## src/rtl/prog_loader_pkg.sv

```systemverilog
// Shared types and widths for the program loader: state encoding, bus widths
// and the modulo-256 checksum helper.
package prog_loader_pkg;

  localparam int unsigned WORD_W = 15;
  localparam int unsigned ADR_W  = 8;
  localparam int unsigned CSUM_W = 8;

  typedef enum logic [2:0] {
    S_IDLE,
    S_COUNT,
    S_HI,
    S_LO,
    S_WRITE,
    S_CSUM,
    S_RUN,
    S_ERR
  } state_t;

  function automatic logic [CSUM_W-1:0] csum_add(input logic [CSUM_W-1:0] a,
                                                 input logic [CSUM_W-1:0] b);
    return a + b;
  endfunction

endpackage

```

## src/rtl/prog_loader_if.sv

```systemverilog
// Byte-stream input and program-memory write port of the loader.
interface prog_loader_if;
  import prog_loader_pkg::*;

  logic              in_valid;
  logic [7:0]        in_data;
  logic              in_ready;
  logic              mem_we;
  logic [ADR_W-1:0]  mem_adr;
  logic [WORD_W-1:0] mem_wdata;

  modport master (
    input  in_valid, in_data,
    output in_ready, mem_we, mem_adr, mem_wdata
  );

  modport slave (
    output in_valid, in_data,
    input  in_ready, mem_we, mem_adr, mem_wdata
  );

endinterface

```

## src/rtl/prog_loader_csum_acc.sv

```systemverilog
// Running modulo-256 sum of accepted load bytes; clear wins over add.
module csum_acc
  import prog_loader_pkg::*;
(
  input  logic              clk,
  input  logic              rst,
  input  logic              clear,
  input  logic              add_en,
  input  logic [CSUM_W-1:0] din,
  output logic [CSUM_W-1:0] sum
);

  always_ff @(posedge clk or posedge rst) begin
    if (rst)         sum <= '0;
    else if (clear)  sum <= '0;
    else if (add_en) sum <= csum_add(sum, din);
  end

endmodule

```

## src/rtl/prog_loader.sv

```systemverilog
// Serial program loader: receives count, word bytes and checksum, writes the
// words to program memory and releases the processor on a good checksum.
module prog_loader
  import prog_loader_pkg::*;
(
  input  logic             ph1,
  input  logic             reset,
  input  logic             start,
  prog_loader_if.master    bus,
  output logic             cpu_reset,
  output logic             load_err,
  output logic [ADR_W-1:0] words_loaded
);

  state_t            state_q, state_d;
  logic [7:0]        n_q;
  logic [6:0]        hi_q;
  logic [7:0]        lo_q;
  logic [ADR_W-1:0]  words_q;
  logic [CSUM_W-1:0] sum;
  logic              ready;
  logic              we;
  logic              arm;
  logic              xfer;

  assign xfer = bus.in_valid & ready;

  csum_acc u_csum (
    .clk    (ph1),
    .rst    (reset),
    .clear  (arm),
    .add_en (xfer),
    .din    (bus.in_data),
    .sum    (sum)
  );

  always_ff @(posedge ph1 or posedge reset) begin
    if (reset) state_q <= S_IDLE;
    else       state_q <= state_d;
  end

  always_comb begin
    state_d   = state_q;
    ready     = 1'b0;
    we        = 1'b0;
    arm       = 1'b0;
    cpu_reset = 1'b1;
    load_err  = 1'b0;
    case (state_q)
      S_IDLE: begin
        if (start) begin
          arm     = 1'b1;
          state_d = S_COUNT;
        end
      end
      S_COUNT: begin
        ready = 1'b1;
        if (bus.in_valid) state_d = (bus.in_data == 8'h00) ? S_CSUM : S_HI;
      end
      S_HI: begin
        ready = 1'b1;
        if (bus.in_valid) state_d = S_LO;
      end
      S_LO: begin
        ready = 1'b1;
        if (bus.in_valid) state_d = S_WRITE;
      end
      S_WRITE: begin
        we      = 1'b1;
        state_d = (words_q + 8'd1 == n_q) ? S_CSUM : S_HI;
      end
      S_CSUM: begin
        ready = 1'b1;
        // The checksum byte itself must bring the running sum to zero.
        if (bus.in_valid)
          state_d = (csum_add(sum, bus.in_data) == '0) ? S_RUN : S_ERR;
      end
      S_RUN: begin
        cpu_reset = 1'b0;
        if (start) begin
          arm     = 1'b1;
          state_d = S_COUNT;
        end
      end
      S_ERR: begin
        load_err = 1'b1;
        if (start) begin
          arm     = 1'b1;
          state_d = S_COUNT;
        end
      end
      default: state_d = S_IDLE;
    endcase
  end

  always_ff @(posedge ph1 or posedge reset) begin
    if (reset) begin
      n_q     <= '0;
      hi_q    <= '0;
      lo_q    <= '0;
      words_q <= '0;
    end else begin
      if (arm) words_q <= '0;
      if (xfer && state_q == S_COUNT) n_q  <= bus.in_data;
      if (xfer && state_q == S_HI)    hi_q <= bus.in_data[6:0];
      if (xfer && state_q == S_LO)    lo_q <= bus.in_data;
      if (state_q == S_WRITE)         words_q <= words_q + 8'd1;
    end
  end

  assign bus.in_ready  = ready;
  assign bus.mem_we    = we;
  assign bus.mem_adr   = words_q;
  assign bus.mem_wdata = {hi_q, lo_q};
  assign words_loaded  = words_q;

endmodule

```

## src/flat_wrapper.sv

```systemverilog
// flat-port wrapper written by rule: the top's interface ports become plain ports
module prog_loader_flat import prog_loader_pkg::*;
  (ph1, reset, start, cpu_reset, load_err, words_loaded, bus_in_valid, bus_in_data, bus_in_ready, bus_mem_we, bus_mem_adr, bus_mem_wdata);
  prog_loader_if bus_i ();
  input  logic ph1;
  input  logic reset;
  input  logic start;
  output logic cpu_reset;
  output logic load_err;
  output logic [ADR_W-1:0] words_loaded;
  input wire logic [$bits(bus_i.in_valid)-1:0] bus_in_valid;
  input wire logic [$bits(bus_i.in_data)-1:0] bus_in_data;
  output wire logic [$bits(bus_i.in_ready)-1:0] bus_in_ready;
  output wire logic [$bits(bus_i.mem_we)-1:0] bus_mem_we;
  output wire logic [$bits(bus_i.mem_adr)-1:0] bus_mem_adr;
  output wire logic [$bits(bus_i.mem_wdata)-1:0] bus_mem_wdata;
  assign bus_i.in_valid = bus_in_valid;
  assign bus_i.in_data = bus_in_data;
  assign bus_in_ready = bus_i.in_ready;
  assign bus_mem_we = bus_i.mem_we;
  assign bus_mem_adr = bus_i.mem_adr;
  assign bus_mem_wdata = bus_i.mem_wdata;
  prog_loader u_core (.ph1(ph1), .reset(reset), .start(start), .bus(bus_i), .cpu_reset(cpu_reset), .load_err(load_err), .words_loaded(words_loaded));
endmodule
```

## config.mk

```make
export PLATFORM = asap7
export DESIGN_NAME = prog_loader_flat
export DESIGN_NICKNAME = d
export VERILOG_FILES = /design/src/rtl/prog_loader_pkg.sv /design/src/rtl/prog_loader_if.sv /design/src/rtl/prog_loader_csum_acc.sv /design/src/rtl/prog_loader.sv /design/src/flat_wrapper.sv
export SDC_FILE = /design/constraint.sdc
export NUM_CORES = 1
export LEC_CHECK = 0
export ABC_AREA = 1
export BUFFER_PORTS_ARGS = -buffer_cell BUFx3_ASAP7_75t_R
export CORE_ASPECT_RATIO = 0.6
export CORE_MARGIN = 1
export CORE_UTILIZATION = 55
export CORNER = TC
export DETAILED_ROUTE_END_ITERATION = 8
export PLACE_DENSITY = 0.8
export SLEW_MARGIN = 15
export SYNTH_ARGS = -nofsm -noshare
export SYNTH_HDL_FRONTEND = slang
export SYNTH_SLANG_ARGS = --single-unit
export TNS_END_PERCENT = 1
```

## constraint.sdc

```tcl
# times in ps, capacitances in fF
create_clock -name ph1 -period 520 [get_ports ph1]
set_input_delay 104 -clock ph1 [delete_from_list [all_inputs] [get_ports ph1]]
set_output_delay 104 -clock ph1 [all_outputs]
set_load 1 [all_outputs]
```

-- Word level (Yosys, flattened, before mapping)
Index checks and enable logic that the tools add are counted.
- input bits: 12
- logic and storage cells: 52
- flip-flop bits (word level): 42
- output and inout port bits: 35
- reduce and logical (&&, ||, !) cells: 11
- muxes and demuxes: 19
- equal/unequal tests: 13
- bitwise logic cells: 1
- $add $sub $neg: 2
- operator list (operator ; number):
    2-to-1 mux 8 bit ; 4
    2-to-1 mux 3 bit ; 7
    one-hot mux 3 bit (6 select lines) ; 1
    zero test 8 bit ; 2
    equality test 3 bit, second input constant ; 4
    adder 8 x 1 -> 8 bit, second input constant ; 1
    adder 8 bit ; 1
    equality test 8 bit ; 1
    inequality test 2 bit, second input constant ; 4
    2-to-1 mux 1 bit ; 7
    equality test 3 x 2 -> 1 bit, second input constant ; 2
    AND reduction 5 bit ; 1
    nonzero test 2 bit ; 2
    OR reduction 4 bit ; 1
    equality test 3 x 1 -> 1 bit, second input constant ; 1
    logical AND 1 bit ; 3
    zero test 3 bit ; 1
    OR reduction 3 bit ; 1
    inequality test 2 x 1 -> 1 bit, second input constant ; 1
    bitwise AND 1 bit ; 1

-- Logic depth before layout (Yosys ltp)
- word-level depth: 6
- mapped depth: 11
- gate-level depth less buffers: 11

-- Modules after synthesis
A second synthesis with hierarchy kept.
- cells, all modules: 378
- area total of the unflattened synthesis: 48.114 µm²
- by module, submodules not included (module ; seq. area each (µm²) ; cells each ; times used ; area an instance (µm²)):
    prog_loader ; 12.889 ; 283 ; 1 ; 36.494
    csum_acc ; 3.033 ; 95 ; 1 ; 11.620

-- Least setup slack after synthesis
OpenSTA, ideal clock, no wires.
- path kind: input to register
- start point: input bus_in_data[0]
- end point: register u_core.state_q[0]
- data required time: 495.8 ps
- buffers on the path: 0
- cell stages on the path: 11
- setup slack: 177.7 ps
- setup time: 24.2 ps
- data arrival time: 318.1 ps
- cell sequence: INVx1 > NOR2x1 > FAx1 > INVx1 > NAND3x1 > AOI21x1 > XOR2x2 > NOR2x1 > NAND2x1 > OAI21x1 > AOI21x1
- word-level cells in the longest chain between the ends: 5
- elaborated cells on any way between the ends: 8
- those cells by class: 1 x add/sub; 5 x mux; 2 x reduce/logical
- RTL lines (item ; RTL line ; RTL):
    from (decl) ; flat_wrapper.sv:12 ; input wire logic [$bits(bus_i.in_data)-1:0] bus_in_data;
    adder 8 bit ; prog_loader_pkg.sv:22 ; return a + b;
    zero test 8 bit ; prog_loader.sv:76 ; state_d = (csum_add(sum, bus.in_data) == '0) ? S_RUN : S_ERR;
    2-to-1 mux 1 bit ; prog_loader.sv:76 ;
    2-to-1 mux 3 bit ; prog_loader.sv:75 ; if (bus.in_valid)
    one-hot mux 3 bit (6 select lines) (*) ; prog_loader.sv:49 ; case (state_q)
    to (signal assigned) ; prog_loader.sv:39 ; else state_q <= state_d;
    to (decl) ; prog_loader.sv:15 ; state_t state_q, state_d;
Every way passes the cells marked *; elsewhere a longest branch is shown, timed or not. The select of a mux whose other input is x is not followed.
A chain may end at the register's enable or synchronous reset.

-- Worst setup path after layout
- start point: register u_core.state_q[2]
- end point: output bus_mem_we
- word-level cells in the longest chain between the ends: 2
- RTL lines (item ; RTL line ; RTL):
    equality test 3 bit ; prog_loader.sv:49 ;
    2-to-1 mux 1 bit ; prog_loader.sv:49 ;
    to (decl) ; flat_wrapper.sv:14 ; output wire logic [$bits(bus_i.mem_we)-1:0] bus_mem_we;
No other way between the ends.

==> impl_results.html <==
<table>
<tr><th>Metric</th><th>Value</th></tr>
<tr><th colspan="2">Clock tree</th></tr>
<tr><td>Setup fix buffers added after clock tree synthesis</td><td>0</td></tr>
<tr><td>CTS tree</td><td>done</td></tr>
<tr><td>Clock-pin slew of the registers on the worst-case setup and hold paths</td><td>~25 ps</td></tr>
<tr><td>Num CTS Buffers</td><td>5</td></tr>
<tr><td>H-tree depth reported by CTS</td><td>2</td></tr>
<tr><td>Clock net sink count</td><td>42</td></tr>
<tr><td>Post_cts resized</td><td>0</td></tr>
<tr><td>Master cell of the clock root buffer</td><td>BUFx4</td></tr>
<tr><td>Max Root-Sink Buffers</td><td>2</td></tr>
<tr><td>Clock latency on the worst-skew pair</td><td>58 ps</td></tr>
<tr><td>Total of hold buffers inserted after clock tree synthesis</td><td>0</td></tr>
<tr><th colspan="2">Pwr</th></tr>
<tr><td>Standby leakage power</td><td>~33 nW</td></tr>
<tr><td>Worst IR drop on VDD</td><td>0.00493 V</td></tr>
<tr><td>P per Cell Area</td><td>11,300 mW/mm^2</td></tr>
<tr><th colspan="2">Synth</th></tr>
<tr><td>Sequential-to-total area share from yosys stat</td><td>around two fifths</td></tr>
<tr><td>Synth top area cells</td><td>DFFASRHQNx1, NOR2x1, INVx1</td></tr>
<tr><td>Cell type contributing the most total cell area after synthesis</td><td>DFFASRHQNx1</td></tr>
<tr><td>Post-synthesis cell type count</td><td>31</td></tr>
<tr><td>Proportion of netlist area held by the largest area contributor</td><td>between 30% and 40%</td></tr>
<tr><td>Register bit total from synthesis</td><td>42</td></tr>
<tr><td>Proportion of synthesized flip-flops having asynchronous set or reset</td><td>100%</td></tr>
<tr><td>Cells after synthesis</td><td>~320</td></tr>
<tr><td>Synth Cell Area</td><td>roughly 41 sq um</td></tr>
<tr><td>Most instantiated library cell after synthesis</td><td>INVx1</td></tr>
<tr><td>Commonest cells in the netlist</td><td>INVx1, NOR2x1, DFFASRHQNx1, NAND2x1, AO21x1</td></tr>
<tr><td>Count of yosys warnings during synthesis</td><td>1</td></tr>
<tr><td>Dominant register cell in the synthesized netlist</td><td>DFFASRHQNx1</td></tr>
<tr><td>Synthesized area per cell</td><td>between 0.1 and 0.15 sq um</td></tr>
<tr><th colspan="2">Worst setup path</th></tr>
<tr><td>Worst reg-to-reg setup slack</td><td>~210 ps</td></tr>
<tr><td>Worst-path fanout max</td><td>12</td></tr>
<tr><td>Largest stage delay on the critical path</td><td>~81 ps</td></tr>
<tr><td>Crit-path cells</td><td>INVx1 &gt; NAND2x1 &gt; NOR2x1 &gt; BUFx3</td></tr>
<tr><td>Critical path endpoint category</td><td>output port</td></tr>
<tr><td>Start-to-end type of the worst setup path</td><td>flop to output port</td></tr>
<tr><td>Number of buffers and inverters on the critical path</td><td>2</td></tr>
<tr><td>Worst EP arrival</td><td>around 280 ps</td></tr>
<tr><td>Slowest cell on crit path</td><td>DFFASRHQNx1</td></tr>
<tr><td>Startpoint type of the worst setup path</td><td>flop</td></tr>
<tr><td>Crit path required time</td><td>416 ps</td></tr>
<tr><td>Worst path top cell family by delay</td><td>simple AND/OR/NAND/NOR gates</td></tr>
<tr><th colspan="2">STA</th></tr>
<tr><td>Transition time at the pin with the least slew margin</td><td>roughly 190 ps</td></tr>
<tr><td>Final setup violation count</td><td>0</td></tr>
<tr><td>Final critical path time including I/O delays and setup</td><td>385 ps</td></tr>
<tr><td>Layout Skew</td><td>around 3.4 ps</td></tr>
<tr><td>Post-Route Setup TNS</td><td>0 ps</td></tr>
<tr><td>Post-layout worst setup margin</td><td>135 ps</td></tr>
<tr><td>Fin crit share</td><td>about 74%</td></tr>
<tr><td>FMAX</td><td>about 2.6 GHz</td></tr>
<tr><td>Number of slew-limit violations in the final report</td><td>0</td></tr>
<tr><td>Relative slew margins</td><td>41.4%</td></tr>
<tr><td>Final hold viol count</td><td>0</td></tr>
<tr><td>Setup repair after global routing missed its margin</td><td>false</td></tr>
<tr><th colspan="2">Placement</th></tr>
<tr><td>Placer's final routability congestion estimate</td><td>0.568</td></tr>
<tr><td>PortBufs</td><td>46</td></tr>
<tr><td>Sum of net half-perimeters after detailed placement</td><td>about 640 microns</td></tr>
<tr><td>Cell Area, Placed</td><td>47.4 sq um</td></tr>
<tr><td>Post-place setup slack</td><td>approximately 140 ps</td></tr>
<tr><th colspan="2">Routing</th></tr>
<tr><td>Highest signal layer in the routed design</td><td>M5</td></tr>
<tr><td>M3 Wirelength</td><td>around 330 microns</td></tr>
<tr><td>Remaining antenna violation count</td><td>0</td></tr>
<tr><td>Count of routing violations after the opening detailed-route iteration</td><td>57</td></tr>
<tr><td>Total length of routed M4 wires</td><td>93 microns</td></tr>
<tr><td>WL/cell</td><td>1.72 microns</td></tr>
<tr><td>Number of vias in the routed layout</td><td>2,956</td></tr>
<tr><td>M2 Wirelength</td><td>~330 microns</td></tr>
<tr><td># DRC</td><td>0</td></tr>
<tr><td>Number of detailed-route iterations in the first pass</td><td>2</td></tr>
<tr><td>Aggregate routed wire length</td><td>783 microns</td></tr>
<tr><td>Via/cell ratio</td><td>between 6 and 7</td></tr>
<tr><th colspan="2">Layout</th></tr>
<tr><td>Nets</td><td>about 420</td></tr>
<tr><td>Cell area after layout</td><td>just under 50 sq um</td></tr>
<tr><td># diodes</td><td>0</td></tr>
<tr><td>Share of cells above drive strength 1</td><td>22.9%</td></tr>
<tr><td>Syn-to-layout area delta</td><td>17.2%</td></tr>
<tr><th colspan="2">Die</th></tr>
<tr><td># rows</td><td>24</td></tr>
<tr><td>Core area</td><td>72.1 sq um</td></tr>
<tr><td>Die Y-Extent</td><td>a little under 9 microns</td></tr>
<tr><td>Top-level I/O count</td><td>47</td></tr>
<tr><td>Horizontal extent of the die</td><td>about 13 microns</td></tr>
<tr><td>Die area</td><td>115 sq um</td></tr>
<tr><td>Effective utilization at floorplan</td><td>roughly 57%</td></tr>
<tr><th colspan="2">Global routing</th></tr>
<tr><td>Aggregate global routing overflow</td><td>0</td></tr>
<tr><td>Number of global-route vias before repair</td><td>2,687</td></tr>
<tr><td>Largest net degree at the start of global routing</td><td>23</td></tr>
<tr><td>First-pass GRT wire length</td><td>1310 microns</td></tr>
<tr><td>Gr usage total</td><td>8.98%</td></tr>
<tr><th colspan="2">Flow run</th></tr>
<tr><td>Maxcap violations</td><td>0</td></tr>
<tr><th colspan="2">Hold path</th></tr>
<tr><td>Hold Crit Class</td><td>flop to flop</td></tr>
<tr><th colspan="2">Outcome</th></tr>
<tr><td>Outcome</td><td>complete, no violations</td></tr>
</table>
-- through the flow --
stage	cells	hold WS [ps]	power, mW	util [%]
detailed placement	446	56.9	0.489	65.8
global route	454	57.4	0.570	67.0
finish	454	55.7	0.547	67.0
global placement	446	56.2	0.485	65.8
CTS	454	55.9	0.549	67.0
floorplan	365	54.3	0.428	-
-- routing by layer --
layer  track usage [%]  vias to the layer above
M5                2.57                        0
M3                15.3                      223
M1                   -                     1116
M4                2.74                       31
M6                   0                        0
M2                23.5                     1586
M7                   0                        -
-- final timing paths --
| check | from | depth (start not counted) | endpoint |
|---|---|---|---|
| worst max-delay path | u_core.state_q[2] | 4 | bus_mem_we |
| worst min-delay path | u_core.u_csum.sum[1] | 1 | u_core.u_csum.sum[1] |
| worst max register to register | u_core.u_csum.sum[0] | 9 | u_core.state_q[0] |
| worst min register to register | u_core.u_csum.sum[1] | 1 | u_core.u_csum.sum[1] |
| max in group asynchronous | reset | 3 | u_core.u_csum.sum[3] |
| min in group asynchronous | reset | 2 | u_core.lo_q[5] |
-- state kept, by name, indices dropped and copies added (netlist names) --
name                cells
u_core.state_q          3
u_core.u_csum.sum       8
u_core.n_q              8
u_core.bus.mem_adr      8
u_core.lo_q             8
u_core.hi_q             7
-- power by group --
| group | total [mW] | leakage (nW) | switching, mW | internal (mW) |
|---|---|---|---|---|
| clock network | 0.0602 | 1.06 | 0.0331 | 0.0271 |
| logic | 0.315 | 24.9 | 0.174 | 0.142 |
| registers | 0.172 | 6.93 | 0.0313 | 0.140 |
-- cell usage in the layout (no fill, tap or decap), types with 3 or more instances in the layout --
| cell type | count |
|---|---|
| INVx1 | 67 |
| NOR2x1 | 49 |
| BUFx3 | 47 |
| DFFASRHQNx1 | 42 |
| TIEHIx1 | 42 |
| NAND2x1 | 32 |
| AO21x1 | 22 |
| XOR2x2 | 16 |
| AOI21x1 | 15 |
| OAI21x1 | 12 |
| AND2x2 | 8 |
| AND3x1 | 5 |
| OA21x2 | 5 |
| AO32x1 | 5 |
| BUFx4 | 5 |
| OAI22x1 | 4 |
| NAND3x1 | 4 |
| AO22x1 | 4 |
| NOR3x1 | 3 |
-- cells by family after synthesis --
family,share of synthesized area (%)
flip-flops,38.6
XOR/XNOR,6.61
AO/OA/AOI/OAI,18.7
AND/OR/NAND/NOR,25.5
buffers and inverters,9.94
other,0.106
adder cells (fa/ha/maj),0.495
-- final cells by class --
class,count,area [sq um]
inverters,68,2.99
clock buffers,7,0.758
clock inverters,1,0.117
fillers,399,23.8
flip-flops and latches,42,15.9
well taps,48,1.40
repair buffers,47,4.11
multi-input cells,199,21.2
tie cells,42,1.84
Power figures use the tool's default switching activity.
